==> src/rtl/serial_shift_receiver_pkg.sv <==
// Shared state encoding, default parameters and counter width helper for
// the serial_shift_receiver deserializer.
package serial_shift_receiver_pkg;

  typedef enum logic [1:0] {
    ST_IDLE  = 2'd0,
    ST_SHIFT = 2'd1,
    ST_GAP   = 2'd2
  } rx_state_t;

  localparam int DEF_FRAME_BITS  = 64;
  localparam int DEF_IDLE_CYCLES = 64;
  localparam int DEF_SYNC_STAGES = 2;

  // Width needed to hold values 0..max_value inclusive.
  function automatic int cnt_width(input int max_value);
    return (max_value < 2) ? 1 : $clog2(max_value + 1);
  endfunction

endpackage

==> src/rtl/serial_shift_receiver_sync_edge_detect.sv <==
// Synchronizer chain for an asynchronous input plus a one-cycle pulse on
// the rising edge of the synchronized level.
module sync_edge_detect
  import serial_shift_receiver_pkg::*;
#(
  parameter int SYNC_STAGES = DEF_SYNC_STAGES
) (
  input  logic clk,
  input  logic rst,
  input  logic i_async,
  output logic o_sync,
  output logic o_rise
);

  logic [SYNC_STAGES-1:0] r_chain;
  logic                   r_prev;

  always_ff @(posedge clk) begin
    if (!rst) begin
      r_chain <= '0;
      r_prev  <= 1'b0;
    end else begin
      r_chain <= {r_chain[SYNC_STAGES-2:0], i_async};
      r_prev  <= r_chain[SYNC_STAGES-1];
    end
  end

  assign o_sync = r_chain[SYNC_STAGES-1];
  assign o_rise = r_chain[SYNC_STAGES-1] & ~r_prev;

endmodule

==> src/rtl/serial_shift_receiver.sv <==
// MSB-first two-wire shift stream receiver delimited by bit count and idle gap.
// Optional SERIAL_RX_ERRCNT_EN adds a saturating 8-bit err_count output.
//
// state    | meaning
// ---------+-------------------------------------------------------------
// ST_IDLE  | waiting for the first serial clock edge of a frame
// ST_SHIFT | collecting bits; gap expiry before a full frame is an error
// ST_GAP   | frame delivered; extra edges are overruns until the gap expires
module serial_shift_receiver
  import serial_shift_receiver_pkg::*;
#(
  parameter int FRAME_BITS  = DEF_FRAME_BITS,
  parameter int IDLE_CYCLES = DEF_IDLE_CYCLES,
  parameter int SYNC_STAGES = DEF_SYNC_STAGES
) (
  input  logic                                clk,
  input  logic                                rst,
  input  logic                                sclk_in,
  input  logic                                sdt_in,
  output logic [FRAME_BITS-1:0]               frame,
  output logic                                frame_valid,
  output logic                                frame_err,
  output logic                                busy,
  output logic [cnt_width(FRAME_BITS)-1:0]    bit_count
`ifdef SERIAL_RX_ERRCNT_EN
  ,
  output logic [7:0]                          err_count
`endif
);

  localparam int CW = cnt_width(FRAME_BITS);
  localparam int GW = cnt_width(IDLE_CYCLES);

  rx_state_t              r_state;
  rx_state_t              w_state_nxt;
  logic [FRAME_BITS-1:0]  r_shift;
  logic [FRAME_BITS-1:0]  r_frame;
  logic [FRAME_BITS-1:0]  w_shift_word;
  logic [CW-1:0]          r_bit_count;
  logic [CW-1:0]          w_bit_count_nxt;
  logic [GW-1:0]          r_gap;
  logic [SYNC_STAGES-1:0] r_dt_sync;
  logic                   r_frame_valid;
  logic                   r_frame_err;
  logic                   w_rise;
  logic                   w_sclk_sync;
  logic                   w_sdt;
  logic                   w_gap_done;
  logic                   w_shift_en;
  logic                   w_load;
  logic                   w_valid_nxt;
  logic                   w_err_nxt;

  sync_edge_detect #(
    .SYNC_STAGES(SYNC_STAGES)
  ) u_sclk_sync (
    .clk    (clk),
    .rst    (rst),
    .i_async(sclk_in),
    .o_sync (w_sclk_sync),
    .o_rise (w_rise)
  );

  // Data chain matches the clock chain depth so both arrive aligned.
  always_ff @(posedge clk) begin
    if (!rst) begin
      r_dt_sync <= '0;
    end else begin
      r_dt_sync <= {r_dt_sync[SYNC_STAGES-2:0], sdt_in};
    end
  end

  assign w_sdt        = r_dt_sync[SYNC_STAGES-1];
  assign w_shift_word = {r_shift[FRAME_BITS-2:0], w_sdt};
  assign w_gap_done   = (r_gap == GW'(IDLE_CYCLES));

  always_ff @(posedge clk) begin
    if (!rst) begin
      r_gap <= '0;
    end else if (w_rise) begin
      r_gap <= '0;
    end else if (!w_gap_done) begin
      r_gap <= r_gap + GW'(1);
    end
  end

  always_ff @(posedge clk) begin
    if (!rst) begin
      r_state <= ST_IDLE;
    end else begin
      r_state <= w_state_nxt;
    end
  end

  // An edge always takes priority over gap expiry in the same cycle.
  always_comb begin
    w_state_nxt     = r_state;
    w_bit_count_nxt = r_bit_count;
    w_shift_en      = 1'b0;
    w_load          = 1'b0;
    w_valid_nxt     = 1'b0;
    w_err_nxt       = 1'b0;
    case (r_state)
      ST_IDLE: begin
        if (w_rise) begin
          w_shift_en      = 1'b1;
          w_bit_count_nxt = CW'(1);
          w_state_nxt     = ST_SHIFT;
        end
      end
      ST_SHIFT: begin
        if (w_rise) begin
          w_shift_en      = 1'b1;
          w_bit_count_nxt = r_bit_count + CW'(1);
          if (r_bit_count == CW'(FRAME_BITS - 1)) begin
            w_load      = 1'b1;
            w_valid_nxt = 1'b1;
            w_state_nxt = ST_GAP;
          end
        end else if (w_gap_done) begin
          w_err_nxt       = 1'b1;
          w_bit_count_nxt = '0;
          w_state_nxt     = ST_IDLE;
        end
      end
      ST_GAP: begin
        if (w_rise) begin
          w_err_nxt = 1'b1;
        end else if (w_gap_done) begin
          w_bit_count_nxt = '0;
          w_state_nxt     = ST_IDLE;
        end
      end
      default: begin
        w_bit_count_nxt = '0;
        w_state_nxt     = ST_IDLE;
      end
    endcase
  end

  always_ff @(posedge clk) begin
    if (!rst) begin
      r_shift       <= '0;
      r_frame       <= '0;
      r_bit_count   <= '0;
      r_frame_valid <= 1'b0;
      r_frame_err   <= 1'b0;
    end else begin
      if (w_shift_en) begin
        r_shift <= w_shift_word;
      end
      if (w_load) begin
        r_frame <= w_shift_word;
      end
      r_bit_count   <= w_bit_count_nxt;
      r_frame_valid <= w_valid_nxt;
      r_frame_err   <= w_err_nxt;
    end
  end

`ifdef SERIAL_RX_ERRCNT_EN
  logic [7:0] r_err_count;

  always_ff @(posedge clk) begin
    if (!rst) begin
      r_err_count <= '0;
    end else if (w_err_nxt && (r_err_count != 8'hFF)) begin
      r_err_count <= r_err_count + 8'd1;
    end
  end

  assign err_count = r_err_count;
`endif

  assign frame       = r_frame;
  assign frame_valid = r_frame_valid;
  assign frame_err   = r_frame_err;
  assign busy        = (r_state != ST_IDLE);
  assign bit_count   = r_bit_count;

endmodule

==> config.mk <==
export PLATFORM = asap7
export DESIGN_NAME = serial_shift_receiver
export DESIGN_NICKNAME = d
export VERILOG_FILES = /design/src/rtl/serial_shift_receiver_pkg.sv /design/src/rtl/serial_shift_receiver_sync_edge_detect.sv /design/src/rtl/serial_shift_receiver.sv
export SDC_FILE = /design/constraint.sdc
export NUM_CORES = 1
export LEC_CHECK = 0
export ABC_AREA = 1
export BUFFER_PORTS_ARGS = -buffer_cell BUFx2_ASAP7_75t_R
export CORE_MARGIN = 1.5
export CORE_UTILIZATION = 53
export CORNER = WC
export DETAILED_ROUTE_END_ITERATION = 8
export PLACE_DENSITY = 0.89
export SLEW_MARGIN = 5
export SYNTH_ARGS = -nofsm -noshare
export SYNTH_HDL_FRONTEND = slang
export SYNTH_SLANG_ARGS = --single-unit
==> constraint.sdc <==
# times in ps, capacitances in fF
create_clock -name clk -period 405 [get_ports clk]
set_clock_uncertainty 10 [all_clocks]
set_input_delay 121.5 -clock clk [delete_from_list [all_inputs] [get_ports clk]]
set_output_delay 121.5 -clock clk [all_outputs]
set_load 1 [all_outputs]
# Yosys cells after proc, flatten, opt, wreduce, memory -nomap -nowiden
# Index checks and enable logic that the tools add are counted.
[word_totals]
reg_bits = 150
out_inout_bits = 74
inputBits = 4
[classes]
n_eq_ne = 7
add_sub_neg = 2
reduce_logical = 6
n_bitwise = 3
muxes = 19
[op_table]
columns = ["cell", "count"]
rows = [
  ["$mux 7", 4],
  ["$pmux 7 s3", 1],
  ["$add 7x1->7 const B", 2],
  ["$mux 2", 5],
  ["$eq 7x6->1 const B", 1],
  ["$eq 7x7->1 const B", 1],
  ["$mux 1", 7],
  ["$pmux 2 s3", 1],
  ["$reduce_or 2->1", 2],
  ["$ne 3x3->1 const B", 1],
  ["$reduce_and 3->1", 1],
  ["$eq 2x1->1 const B", 1],
  ["$eq 2x2->1 const B", 1],
  ["$logic_not 2->1", 1],
  ["$ne 2x1->1 const B", 1],
  ["$ne 2x2->1 const B", 1],
  ["$not 1->1", 2],
  ["$pmux 1 s2", 1],
  ["$reduce_and 2->1", 1],
  ["$reduce_bool 2->1", 1],
  ["$and 1x1->1", 1],
]

# Logic depth before layout (Yosys ltp)
# Gate-level depths: netlist of run 1.
[logic_depth]
depth_word = 4
ltp_mapped = 9
ltp_nobuf = 8

# Hierarchy
# Synthesis of run 1 repeated with hierarchy kept, for this count alone.
[unflattened]
cells_unflattened = 772
area_unflattened_um2 = 104.670
[modules_own_cells]
columns = ["module", "n_inst", "cells_per_inst", "area_per_inst_um2"]
rows = [
  ["serial_shift_receiver", 1, 762, 103.022],
  ["sync_edge_detect", 1, 10, 1.648],
]

# Worst setup path after synthesis of run 1
# OpenSTA, ideal clock, no wires.
[synth_path]
path_type = "flip-flop to flip-flop"
start = "register r_bit_count[1], in the netlist bit_count[1]"
end = "register r_frame[13], in the netlist frame[13]"
setup_slack_ps = 6.6
arrival_time_ps = 358.6
t_required_ps = 365.1
stages_incl_launch_ff = 8
period_less_slack_ps = 398.4
path_cell_list = "DFFHQNx1 NOR2x2 NAND3x2 NOR2x2 NAND2x2 BUFx12f OAI21x1 AOI21x1"
[synth_between]
elab_chain_cells = 4
[synth_lines]
columns = ["element", "line_no", "source"]
rows = [
  ["from (decl)", "serial_shift_receiver.sv:39", "logic [CW-1:0] r_bit_count;"],
  ["from (signal assigned)", "serial_shift_receiver.sv:155", "r_bit_count <= w_bit_count_nxt;"],
  ["$eq 7x6->1", "serial_shift_receiver.sv:115", "if (r_bit_count == CW'(FRAME_BITS - 1)) begin"],
  ["$mux 1", "serial_shift_receiver.sv:115", ""],
  ["$mux 1", "serial_shift_receiver.sv:112", "if (w_rise) begin"],
  ["$mux 1", "serial_shift_receiver.sv:103", "case (r_state)"],
  ["to (signal assigned)", "serial_shift_receiver.sv:153", "r_frame <= w_shift_word;"],
  ["to (decl)", "serial_shift_receiver.sv:37", "logic [FRAME_BITS-1:0] r_frame;"],
]
# Every way passes these cells.
# A chain may end at the register's enable or synchronous reset.

# Worst setup path after layout of run 1
[layout_path]
start = "register r_bit_count[6], in the netlist bit_count[6]"
end = "output port bit_count[6]"
[layout_lines]
columns = ["element", "line_no", "source"]
rows = [
  ["to (decl)", "serial_shift_receiver.sv:24", "output logic [cnt_width(FRAME_BITS)-1:0] bit_count"],
]
# No word-level cell between the ends.

==> run summary, run 1 <==
========================================================================================
Share of cells above drive strength 1 .....................................       0.4046
All-Layer GR Usage ........................................................      0.07891
Cts bufs inserted .........................................................           17
TritonCTS clock tree ......................................................         done
RSZ-0062 raised after global routing ......................................          yes
Initial Utilization .......................................................       0.5434
Largest net degree at the start of global routing .........................           41
Number of global-route vias before repair .................................         6310
Congestion Overflow GR ....................................................            0
Horizontal die dimension .................................................. 17.08 microns
Setup Slack @ Placement ...................................................     13.37 ps
Worst hold path type ...................................................... primary input to flop
Final setup margin ........................................................    -20.82 ps
Crit Path Class ........................................................... flop to output pin
Data arrival time of the critical path ....................................       294 ps
Count of input and output buffers .........................................           77
I/O pin total .............................................................           78
Dominant register cell in the synthesized netlist .........................     DFFHQNx1
Post-layout min period ....................................................     425.8 ps
Synthesized netlist cell count ............................................          782
Number of maximum-capacitance constraint violations .......................            0
Failing checks ............................................................ setup timing
Count of filler cells inserted in the layout ..............................          839
Post-synthesis async set-or-reset flop share ..............................            0
Crit path capture type ....................................................   output pin
Upper clock frequency limit ...............................................    2.348 GHz
Nets in the synthesized netlist ...........................................          786
Aggregate negative setup slack ............................................    -48.37 ps
Cts-stage hold buffer count ...............................................            0
Cell taking the most area after synthesis .................................     DFFHQNx1
Clock network latency to the later pin of the worst-skew pair .............       126 ps
Relative max-transition margin ............................................       0.5287
Count of placed standard cells including taps .............................          946
Post-route ant nets .......................................................            0
Remaining routing DRC violations ..........................................            0
Netlist area before placement .............................................  105.0 sq um
Die area ..................................................................  291.7 sq um
Placement Rows ............................................................           51
Final layout net count ....................................................          913
H-tree lvl count ..........................................................            4
Number of sinks driven by the clock tree ..................................          150
Non-Filler Cell Area, Final ...............................................  124.3 sq um
Required time at the worst-slack endpoint .................................       274 ps
Run status ................................................................ complete, but fails checks
Clk pin slew, worst setup/hold paths ......................................        26 ps
Portion of the clock cycle consumed by the worst path in the final layout .        1.051
Final hold violation count ................................................            0
Series of cell instances along the critical path .......................... INVx1 > BUFx3 > BUFx6f
Area after DPL ............................................................  112.6 sq um
Number of iterations in the first detailed-routing pass ...................            4
Max FO, Critical Path .....................................................            2
Area share of the leading cell type in the synthesized netlist ............       0.4164
Type of element launching the critical path ...............................         flop
Die height ................................................................ 17.08 microns
Post-synthesis sequential element count ...................................          150
Max Slew Vio Count ........................................................            0
Transition time of the tightest slew-check pin ............................     150.8 ps
CORE AREA .................................................................  193.3 sq um
Maximum number of buffers from clock root to sink .........................            2
Via count .................................................................         6808
Layout-stage area growth over the synthesis result ........................       18.33%
Leakage power .............................................................      1761 nW
Power density over cell area .............................................. 6520 nW/um^2
Final weighted congestion in routability-driven placement .................       0.5263
Final wirelength .......................................................... 1877 microns
Final cell count without fillers ..........................................         1024
Total inserted antenna cells ..............................................            0
Number of unique standard cell types used by synthesis ....................           25
Synth Warn # ..............................................................            1
Count of endpoints failing setup in the final report ......................           16
Worst ir drop on vdd ......................................................   0.003005 V
Post-detail-place hpwl .................................................... 1238 microns
First-pass GRT wire length ................................................ 2997 microns
Crit path max-delay cell type .............................................     DFFHQNx1
Ratio of routed vias to standard cells ....................................        6.648
Delay of the slowest cell on the worst path ...............................        84 ps
Share of synthesized area occupied by flip-flops and latches ..............       0.4164
DR iter-0 viols ...........................................................          102
Average routed wire per standard cell ..................................... 1.833 microns
Syn Area/Cell ............................................................. 0.1343 sq um
Worst hold margin .........................................................     15.00 ps
Root Driver ...............................................................        BUFx4
Cell types occupying the most area after synthesis ........................ DFFHQNx1, OA21x2, NAND3x1
========================================================================================
-- cells in the final DEF (no fill, tap or decap), types with 2 or more instances in the layout --
cell / instances
NAND2x1: 22
INVx5: 2
BUFx10: 21
INVx6: 3
OA21x2: 128
INVx1: 127
NOR2x1: 10
BUFx5: 2
AO21x1: 5
OAI21x1: 78
NAND3x2: 2
DFFHQNx1: 150
BUFx2: 119
BUFx24: 4
NAND3x1: 66
BUFx4f: 3
BUFx6f: 18
AND2x2: 6
NAND2x2: 3
AOI21x1: 81
INVx2: 30
AND3x1: 8
NOR2x2: 4
BUFx3: 17
INVx3: 4
BUFx16f: 2
-- critical path, delay by kind of cell, from the launching register on --
family / cells / cell delay, ps
buffers and inverters: 3 / 85
flip-flops: 1 / 84
-- kinds of logic after synthesis --
| logic type | synth area share |
|---|---|
| compound gates | 0.3062 |
| buf+inv | 0.1220 |
| flops | 0.4164 |
| simple gates | 0.1554 |
-- cell type report --
cell class / instances / area [sq um] / share of cell area
flip-flops and latches: 150 / 43.74 / 0.3519
clock buffers: 25 / 5.934 / 0.04774
well taps: 102 / 2.974 / 0.02393
inverters: 161 / 7.655 / 0.06158
clock inverters: 7 / 0.9040 / 0.007272
repair buffers: 163 / 14.48 / 0.1165
multi-input cells: 416 / 48.62 / 0.3912
-- state kept, by name, indices dropped and copies added (netlist names) --
name                 flops
r_shift                 63
r_gap                    7
r_state                  2
r_dt_sync                2
frame_valid              1
u_sclk_sync.r_chain      2
frame_err                1
u_sclk_sync.r_prev       1
frame                   64
bit_count                7
-- path summary, 6_finish.rpt --
check,startpoint,endpoint,slack [ps],depth (start not counted)
setup reg to reg,bit_count[2],frame[6],-4,8
hold reg to reg,u_sclk_sync.r_chain[0],u_sclk_sync.r_chain[1],57,1
hold / removal,sclk_in,u_sclk_sync.r_chain[0],15,2
setup / recovery,bit_count[6],bit_count[6],-21,3
-- through the flow --
step             util  total power [mW]
2_1_floorplan       -            0.4184
3_3_place_gp   0.5822            0.4235
3_5_place_dp   0.5822            0.4244
4_1_cts        0.6250            0.8114
5_1_grt        0.6430            0.8272
6_report       0.6430            0.8105
-- metal layers --
metal,global-route usage,wire length (microns),up-vias
M1,-,-,2766
M2,0.1761,711,3698
M3,0.1613,980,290
M4,0.03059,150,54
M5,0.01543,34,0
M6,0,0,0
M7,0,0,-
-- synth_stat cells (5+ instances only) --
master and instances:
INVx1 156, NAND3x1 67, NAND2x1 22, OAI21x1 78
OA21x2 128, AND2x2 6, DFFHQNx1 150, BUFx12f 6
BUFx2 27, BUFx3 14, AND3x1 8, NOR2x1 10
AO21x1 5, AOI21x1 81
-- power breakdown --
group | switching, mW | internal (mW) | total (mW)
Sequential | 0.00293 | 0.357 | 0.361
Clock | 0.141 | 0.254 | 0.395
Combinational | 0.0319 | 0.0214 | 0.0545
-- timing repair --
action | CTS | global route
gates cloned | 0 | 1
resized for setup | 11 | 53
pin swaps | 1 | 7
endpoints found under the setup margin | 8 | 130
setup buffers | 16 | 29
Note: power is estimated with default switching activity, not from simulation.
==> run 2, diff against run 1 <==
--- a/config.mk
+++ b/config.mk
@@ -15,4 +15,6 @@
 export SLEW_MARGIN = 5
 export SYNTH_ARGS = -nofsm -noshare
 export SYNTH_HDL_FRONTEND = slang
+export SYNTH_HIERARCHICAL = 1
+export SYNTH_MINIMUM_KEEP_SIZE = 0
 export SYNTH_SLANG_ARGS = --single-unit
==> run 2 against run 1 <==
Compared with the run above:
- the run still ends with setup timing unresolved
- setup slack worse by 10 ps
- first-iteration DRC count increased by 31%
- cell area grew 0.52%
- critical path type unchanged
- highest routed layer unchanged
==> run summary, run 2 <==
========================================================================================
Run status ................................................................ complete, but fails checks
Failing checks ............................................................ setup timing
Root Driver ...............................................................        BUFx4
Upper clock frequency limit ...............................................    2.293 GHz
Clock network latency to the later pin of the worst-skew pair .............       123 ps
Largest net degree at the start of global routing .........................           68
Share of cells above drive strength 1 .....................................       0.5277
Ratio of routed vias to standard cells ....................................        6.097
Count of endpoints failing setup in the final report ......................           52
Switching power share of the total ........................................       0.2331
Clk pin slew, worst setup/hold paths ......................................        23 ps
Congestion Overflow GR ....................................................            0
Crit Path Class ........................................................... flop to output pin
Netlist area before placement .............................................  104.6 sq um
Highest-count cells in the layout ignoring fill and taps .................. DFFHQNx1, INVx1, BUFx2
Final weighted congestion in routability-driven placement .................       0.5414
Routed wl M4 ..............................................................  121 microns
Via count .................................................................         6353
Sequential cell fraction of total power ...................................        0.486
Count of placed standard cells including taps .............................          935
Multi-input gate area in the final layout .................................  48.43 sq um
Cts-stage hold buffer count ...............................................            0
Max Slew Vio Count ........................................................            0
TritonCTS clock tree ......................................................         done
Layout-stage area growth over the synthesis result ........................       19.44%
Number of maximum-capacitance constraint violations .......................            0
Number of global-route vias before repair .................................         5871
Nets in the synthesized netlist ...........................................          775
All-Layer GR Usage ........................................................      0.06933
Total internal power ......................................................     566.6 uW
Horizontal die dimension .................................................. 17.05 microns
First-pass GRT wire length ................................................ 2642 microns
Count of filler cells inserted in the layout ..............................          819
Post-layout min period ....................................................     436.1 ps
Highest metal layer with signal wires .....................................           M5
M3 wire length ............................................................  896 microns
Delay of the slowest cell on the worst path ...............................        81 ps
I/O pin total .............................................................           78
Final hold violation count ................................................            0
Number of iterations in the first detailed-routing pass ...................            2
Total inserted antenna cells ..............................................            0
Post-detail-place hpwl .................................................... 1085 microns
Syn Area/Cell ............................................................. 0.1357 sq um
H-tree lvl count ..........................................................            4
Power dissipated by switching net loads ...................................     172.9 uW
Setup Slack @ Placement ...................................................    0.8234 ps
Relative max-transition margin ............................................       0.5201
Worst hold margin .........................................................     16.53 ps
Required time at the worst-slack endpoint .................................       274 ps
Die area ..................................................................  290.7 sq um
CORE AREA .................................................................  192.6 sq um
Initial Utilization .......................................................       0.5432
Synthesized netlist cell count ............................................          771
Final layout net count ....................................................          931
Final setup margin ........................................................    -31.07 ps
Commonest non-fill, non-tap cell in the layout ............................     DFFHQNx1
Combinational cell fraction of total power ................................        0.087
Data arrival time of the critical path ....................................       305 ps
Routed length on M2 .......................................................  659 microns
Part of the total power dissipated in the clock network ...................        0.426
Synth Warn # ..............................................................           33
Final cell count without fillers ..........................................         1042
Crit path capture type ....................................................   output pin
DR iter-0 viols ...........................................................          134
Leakage power .............................................................      1990 nW
Die height ................................................................ 17.05 microns
Transition time of the tightest slew-check pin ............................     153.6 ps
Hold Path Depth ...........................................................            2
Placement Rows ............................................................           51
Type of element launching the critical path ...............................         flop
Count of input and output buffers .........................................           77
Worst hold path type ...................................................... primary input to flop
Max FO, Critical Path .....................................................            2
Crit path max-delay cell type .............................................     DFFHQNx1
Series of cell instances along the critical path .......................... BUFx3 > AND2x4 > INVx3 > BUFx6f
FF+latch area .............................................................  43.75 sq um
Number of sinks driven by the clock tree ..................................          150
Cts bufs inserted .........................................................           17
Remaining routing DRC violations ..........................................            0
Worst ir drop on vdd ......................................................   0.002641 V
Maximum number of buffers from clock root to sink .........................            2
Average routed wire per standard cell ..................................... 1.649 microns
Final wirelength .......................................................... 1718 microns
RSZ-0062 raised after global routing ......................................          yes
Power density over cell area .............................................. 5934 nW/um^2
Number of flip-flops in the largest register ..............................           64
Path depth of the worst reg2reg path ......................................           10
Post-route ant nets .......................................................            0
Portion of the clock cycle consumed by the worst path in the final layout .        1.077
========================================================================================
-- run 2: changes by cell type in the layout (fill, tap and decap cells not counted), sizes merged, moves of 2 or more --
cell / delta
AOI211: +2
NAND3: -68
OAI21: -8
AOI21: -68
OA21: -2
NOR2: +75
AND2: +67
AO21: +4
BUF: +16
-- run 2: layer usage --
layer  vias to the layer above  GRT usage
M7                           -          0
M6                           0          0
M5                           0    0.02000
M4                          56    0.02593
M3                         242     0.1405
M2                        3390     0.1511
M1                        2665          -
-- run 2: area by class of cell --
cell class / instances / area share
Multi-Input combinational cell: 418 / 0.3876
Sequential cell: 150 / 0.3502
Timing Repair Buffer: 181 / 0.1398
Inverter: 159 / 0.05753
Clock buffer: 23 / 0.03477
Tap cell: 102 / 0.02380
Clock inverter: 9 / 0.006301
-- run 2: path summary, 6_finish.rpt --
kind	slack (ps)	endpoint	startpoint
worst max register to register	-11	frame[56]	bit_count[0]
worst max-delay path	-31	busy	r_state[1]
worst min register to register	63	r_dt_sync[1]	r_dt_sync[0]
worst min-delay path	17	u_sclk_sync/r_chain[0]	sclk_in
-- run 2: timing repair --
| item | CTS | global route |
|---|---|---|
| setup buffers | 18 | 46 |
| gates resized for setup | 28 | 61 |
| setup endpoints to repair | 19 | 138 |
| cloned | 0 | 11 |
| pin swaps | 0 | 49 |
-- run 2: worst max-delay path, delay by kind of cell (launching register included) --
family / cells / cell delay [ps]
buffers and inverters: 3 / 70
AND/OR/NAND/NOR: 1 / 30
flip-flops: 1 / 81
-- run 2: per-stage QoR --
| stage | TNS, ps | utilization | power [mW] | instance area, sq um |
|---|---|---|---|---|
| 2_1_floorplan | 0 | - | 0.4291 | 104.7 |
| 3_3_place_gp | 0 | 0.5744 | 0.4332 | 110.6 |
| 3_5_place_dp | 0 | 0.5744 | 0.4342 | 110.6 |
| 4_1_cts | -83.76 | 0.6116 | 0.7425 | 117.8 |
| 5_1_grt | -1071 | 0.6488 | 0.7586 | 125.0 |
| 6_report | -343.3 | 0.6488 | 0.7415 | 125.0 |
-- run 2: power by group through the flow --
stage / Combinational [mW] / Clock (mW) / Sequential [mW]
finish: 0.0649 / 0.316 / 0.361
global route: 0.0680 / 0.330 / 0.361
CTS: 0.0639 / 0.318 / 0.361
detailed placement: 0.0617 / 0 / 0.372
global placement: 0.0609 / 0 / 0.372
floorplan: 0.0572 / 0 / 0.372
==> run 3, diff against run 2 <==
--- a/config.mk
+++ b/config.mk
@@ -5,7 +5,6 @@
 export SDC_FILE = /design/constraint.sdc
 export NUM_CORES = 1
 export LEC_CHECK = 0
-export ABC_AREA = 1
 export BUFFER_PORTS_ARGS = -buffer_cell BUFx2_ASAP7_75t_R
 export CORE_MARGIN = 1.5
 export CORE_UTILIZATION = 53
==> run 3 against run 2 <==
Compared with the run above:
- the flow still finishes with violations (setup timing)
- clock power rose by 18%
- synthesized area fell by 2.6%
- power rose by 4.5%
- first-iteration DRC count rose by 120%
- sequential share of layout area rose by 5.9 points
- non-clock buffer count fell by 52
- cell area fell by 15%
- hold slack got worse by 2.6 ps
- routed wire length fell by 2.6%
- critical path type is now flop to flop
- largest power group is now the clock network
==> run summary, run 3 <==
========================================================================================
Data arrival time of the critical path ....................................       553 ps
Number of unique standard cell types used by synthesis ....................           28
Cell types occupying the most area after synthesis ........................ DFFHQNx1, OA211x2, BUFx2
Power dissipated by switching net loads ...................................     175.0 uW
Launch point of the worst path ............................................ bit_count[0]
DR iter-0 viols ...........................................................          290
Failing checks ............................................................ setup timing
Final weighted congestion in routability-driven placement .................       0.5295
Synth Warn # ..............................................................           33
Worst hold margin .........................................................     13.95 ps
Power Total ...............................................................     774.5 uW
Ratio of routed vias to standard cells ....................................        6.873
Clock network latency to the later pin of the worst-skew pair .............       125 ps
Synthesized netlist cell count ............................................          813
Total internal power ......................................................     598.0 uW
Area after DPL ............................................................  95.94 sq um
Highest-count cells in the layout ignoring fill and taps .................. DFFHQNx1, INVx1, OA211x2
Count of input and output buffers .........................................           77
Non-Filler Cell Area, Final ...............................................  106.8 sq um
Combinational cell fraction of total power ................................        0.049
Series of cell instances along the critical path .......................... BUFx3 > OR5x1 > OR3x2 > BUFx12f > OR3x1 > OA211x2
Aggregate negative setup slack ............................................     -2495 ps
All-Layer GR Usage ........................................................      0.07068
Crit path capture type ....................................................         flop
RSZ-0062 raised after global routing ......................................          yes
Cts bufs inserted .........................................................           17
Type of element launching the critical path ...............................         flop
Horizontal die dimension .................................................. 16.86 microns
Area share of the leading cell type in the synthesized netlist ............       0.4294
Switching power share of the total ........................................       0.2259
Power density over cell area .............................................. 7251 nW/um^2
Nets in the synthesized netlist ...........................................          817
Die area ..................................................................  284.4 sq um
Final wirelength .......................................................... 1673 microns
Netlist area before placement .............................................  101.9 sq um
Remaining routing DRC violations ..........................................            0
Startpoint of the tightest hold check path ................................       sdt_in
Number of maximum-capacitance constraint violations .......................            0
Clk pin slew, worst setup/hold paths ......................................        24 ps
Final setup margin ........................................................    -43.95 ps
Syn Area/Cell ............................................................. 0.1253 sq um
Total inserted antenna cells ..............................................            0
Share of cells above drive strength 1 .....................................       0.4179
Share of synthesized area occupied by flip-flops and latches ..............       0.4294
CORE AREA .................................................................  186.6 sq um
Dominant register cell in the synthesized netlist .........................     DFFHQNx1
Count of endpoints failing setup in the final report ......................           74
Congestion Overflow GR ....................................................            0
Number of iterations in the first detailed-routing pass ...................            4
Post-layout min period ....................................................     449.0 ps
Core utilization of the finished layout ...................................       0.5723
Commonest non-fill, non-tap cell in the layout ............................     DFFHQNx1
Transition time of the tightest slew-check pin ............................     127.4 ps
Layout-stage area growth over the synthesis result ........................       4.852%
Post-synthesis sequential element count ...................................          150
Leading cell types by count after synthesis ............................... DFFHQNx1, INVx1, BUFx2
Die height ................................................................ 16.86 microns
Final hold violation count ................................................            0
Sequential cell fraction of total power ...................................        0.469
Leakage power .............................................................      1562 nW
Maximum number of buffers from clock root to sink .........................            2
Root Driver ...............................................................        BUFx4
Largest net degree at the start of global routing .........................           73
Cts-stage hold buffer count ...............................................            0
Leading cell type by number of instances after synthesis ..................     DFFHQNx1
Cell taking the most area after synthesis .................................     DFFHQNx1
Portion of the clock cycle consumed by the worst path in the final layout .        1.109
Average routed wire per standard cell ..................................... 1.876 microns
Upper clock frequency limit ...............................................    2.227 GHz
Max FO, Critical Path .....................................................           41
Worst hold path type ...................................................... primary input to flop
Via count .................................................................         6131
Post-detail-place hpwl .................................................... 1006 microns
Number of sinks driven by the clock tree ..................................          150
Max Slew Vio Count ........................................................            0
Part of the total power dissipated in the clock network ...................        0.482
Post-route ant nets .......................................................            0
Number of global-route vias before repair .................................         5447
Run status ................................................................ complete, but fails checks
Delay of the slowest cell on the worst path ...............................        84 ps
TritonCTS clock tree ......................................................         done
Placement Rows ............................................................           50
Relative max-transition margin ............................................       0.6018
Crit Path Class ........................................................... flop to flop
H-tree lvl count ..........................................................            4
Worst R2R Start ........................................................... bit_count[0]
Crit path max-delay cell type .............................................     DFFHQNx1
Final layout net count ....................................................          783
First-pass GRT wire length ................................................ 2637 microns
Post-synthesis async set-or-reset flop share ..............................            0
Initial Utilization .......................................................       0.5459
Required time at the worst-slack endpoint .................................       509 ps
I/O pin total .............................................................           78
Number of flip-flops in the largest register ..............................           64
Worst ir drop on vdd ......................................................   0.002449 V
========================================================================================
## run 3: final timing paths
| path | end | slack [ps] | depth (start not counted) |
|---|---|---|---|
| worst max-delay path | frame[36] | -44 | 6 |
| worst min-delay path | r_dt_sync[0] | 14 | 2 |
| worst max register to register | frame[36] | -44 | 6 |
| worst min register to register | r_dt_sync[1] | 63 | 1 |
## run 3: cell type report
class	instances	area, sq um
timing repair buffer	129	11.93
sequential	150	43.74
tap	100	2.916
clock buffer	22	5.088
multi-input combinational	336	34.67
fill	861	79.81
clock inverter	10	1.895
inverter	145	6.576
## run 3: worst max-delay path: cells and delay by family (launching register included)
| kind | cells | cell delay (ps) |
|---|---|---|
| flip-flops | 1 | 84 |
| buffers and inverters | 2 | 82 |
| AO/OA/AOI/OAI | 1 | 57 |
| AND/OR/NAND/NOR | 3 | 193 |
## run 3: kinds of logic (layout without fill, tap and decap cells)
family | count (synthesis) | after routing | share of synthesized area
buffers and inverters | 327 | 306 | 0.2317
AND/OR/NAND/NOR | 180 | 180 | 0.1603
AO/OA/AOI/OAI | 153 | 153 | 0.1739
XOR/XNOR | 3 | 3 | 0.004723
flip-flops | 150 | 150 | 0.4294
## run 3: timing repair
action                     in CTS  in global routing
setup buffers                  13                  5
cloned                          5                  1
pin swaps                      10                 13
gates resized for setup        51                 21
setup endpoints to repair      73                103
## run 3: per-layer routing
layer,vias up,share of wire,wire length [microns],global-route usage
M5,0,0.022,37,0.01939
M3,349,0.49,816,0.1370
M7,-,0,0,0
M6,0,0,0,0
M2,3273,0.40,663,0.1630
M4,53,0.092,154,0.02469
M1,2456,-,-,-
## run 3: power by group through the flow
stage | clock [mW] | combinational (mW) | sequential, mW
2_1_floorplan | 0 | 0.0398 | 0.375
3_3_place_gp | 0 | 0.0356 | 0.375
3_5_place_dp | 0 | 0.0361 | 0.375
4_1_cts | 0.375 | 0.0374 | 0.363
5_1_grt | 0.389 | 0.0400 | 0.363
6_report | 0.373 | 0.0380 | 0.363
## run 3: per-stage QoR
step | setup WS [ps] | std cells
final | -43.95 | 892
after global routing | -54.02 | 892
after CTS | -34.80 | 886
after detailed placement | -19.69 | 836
after global placement | -15.00 | 836
after floorplan | -62.31 | 813
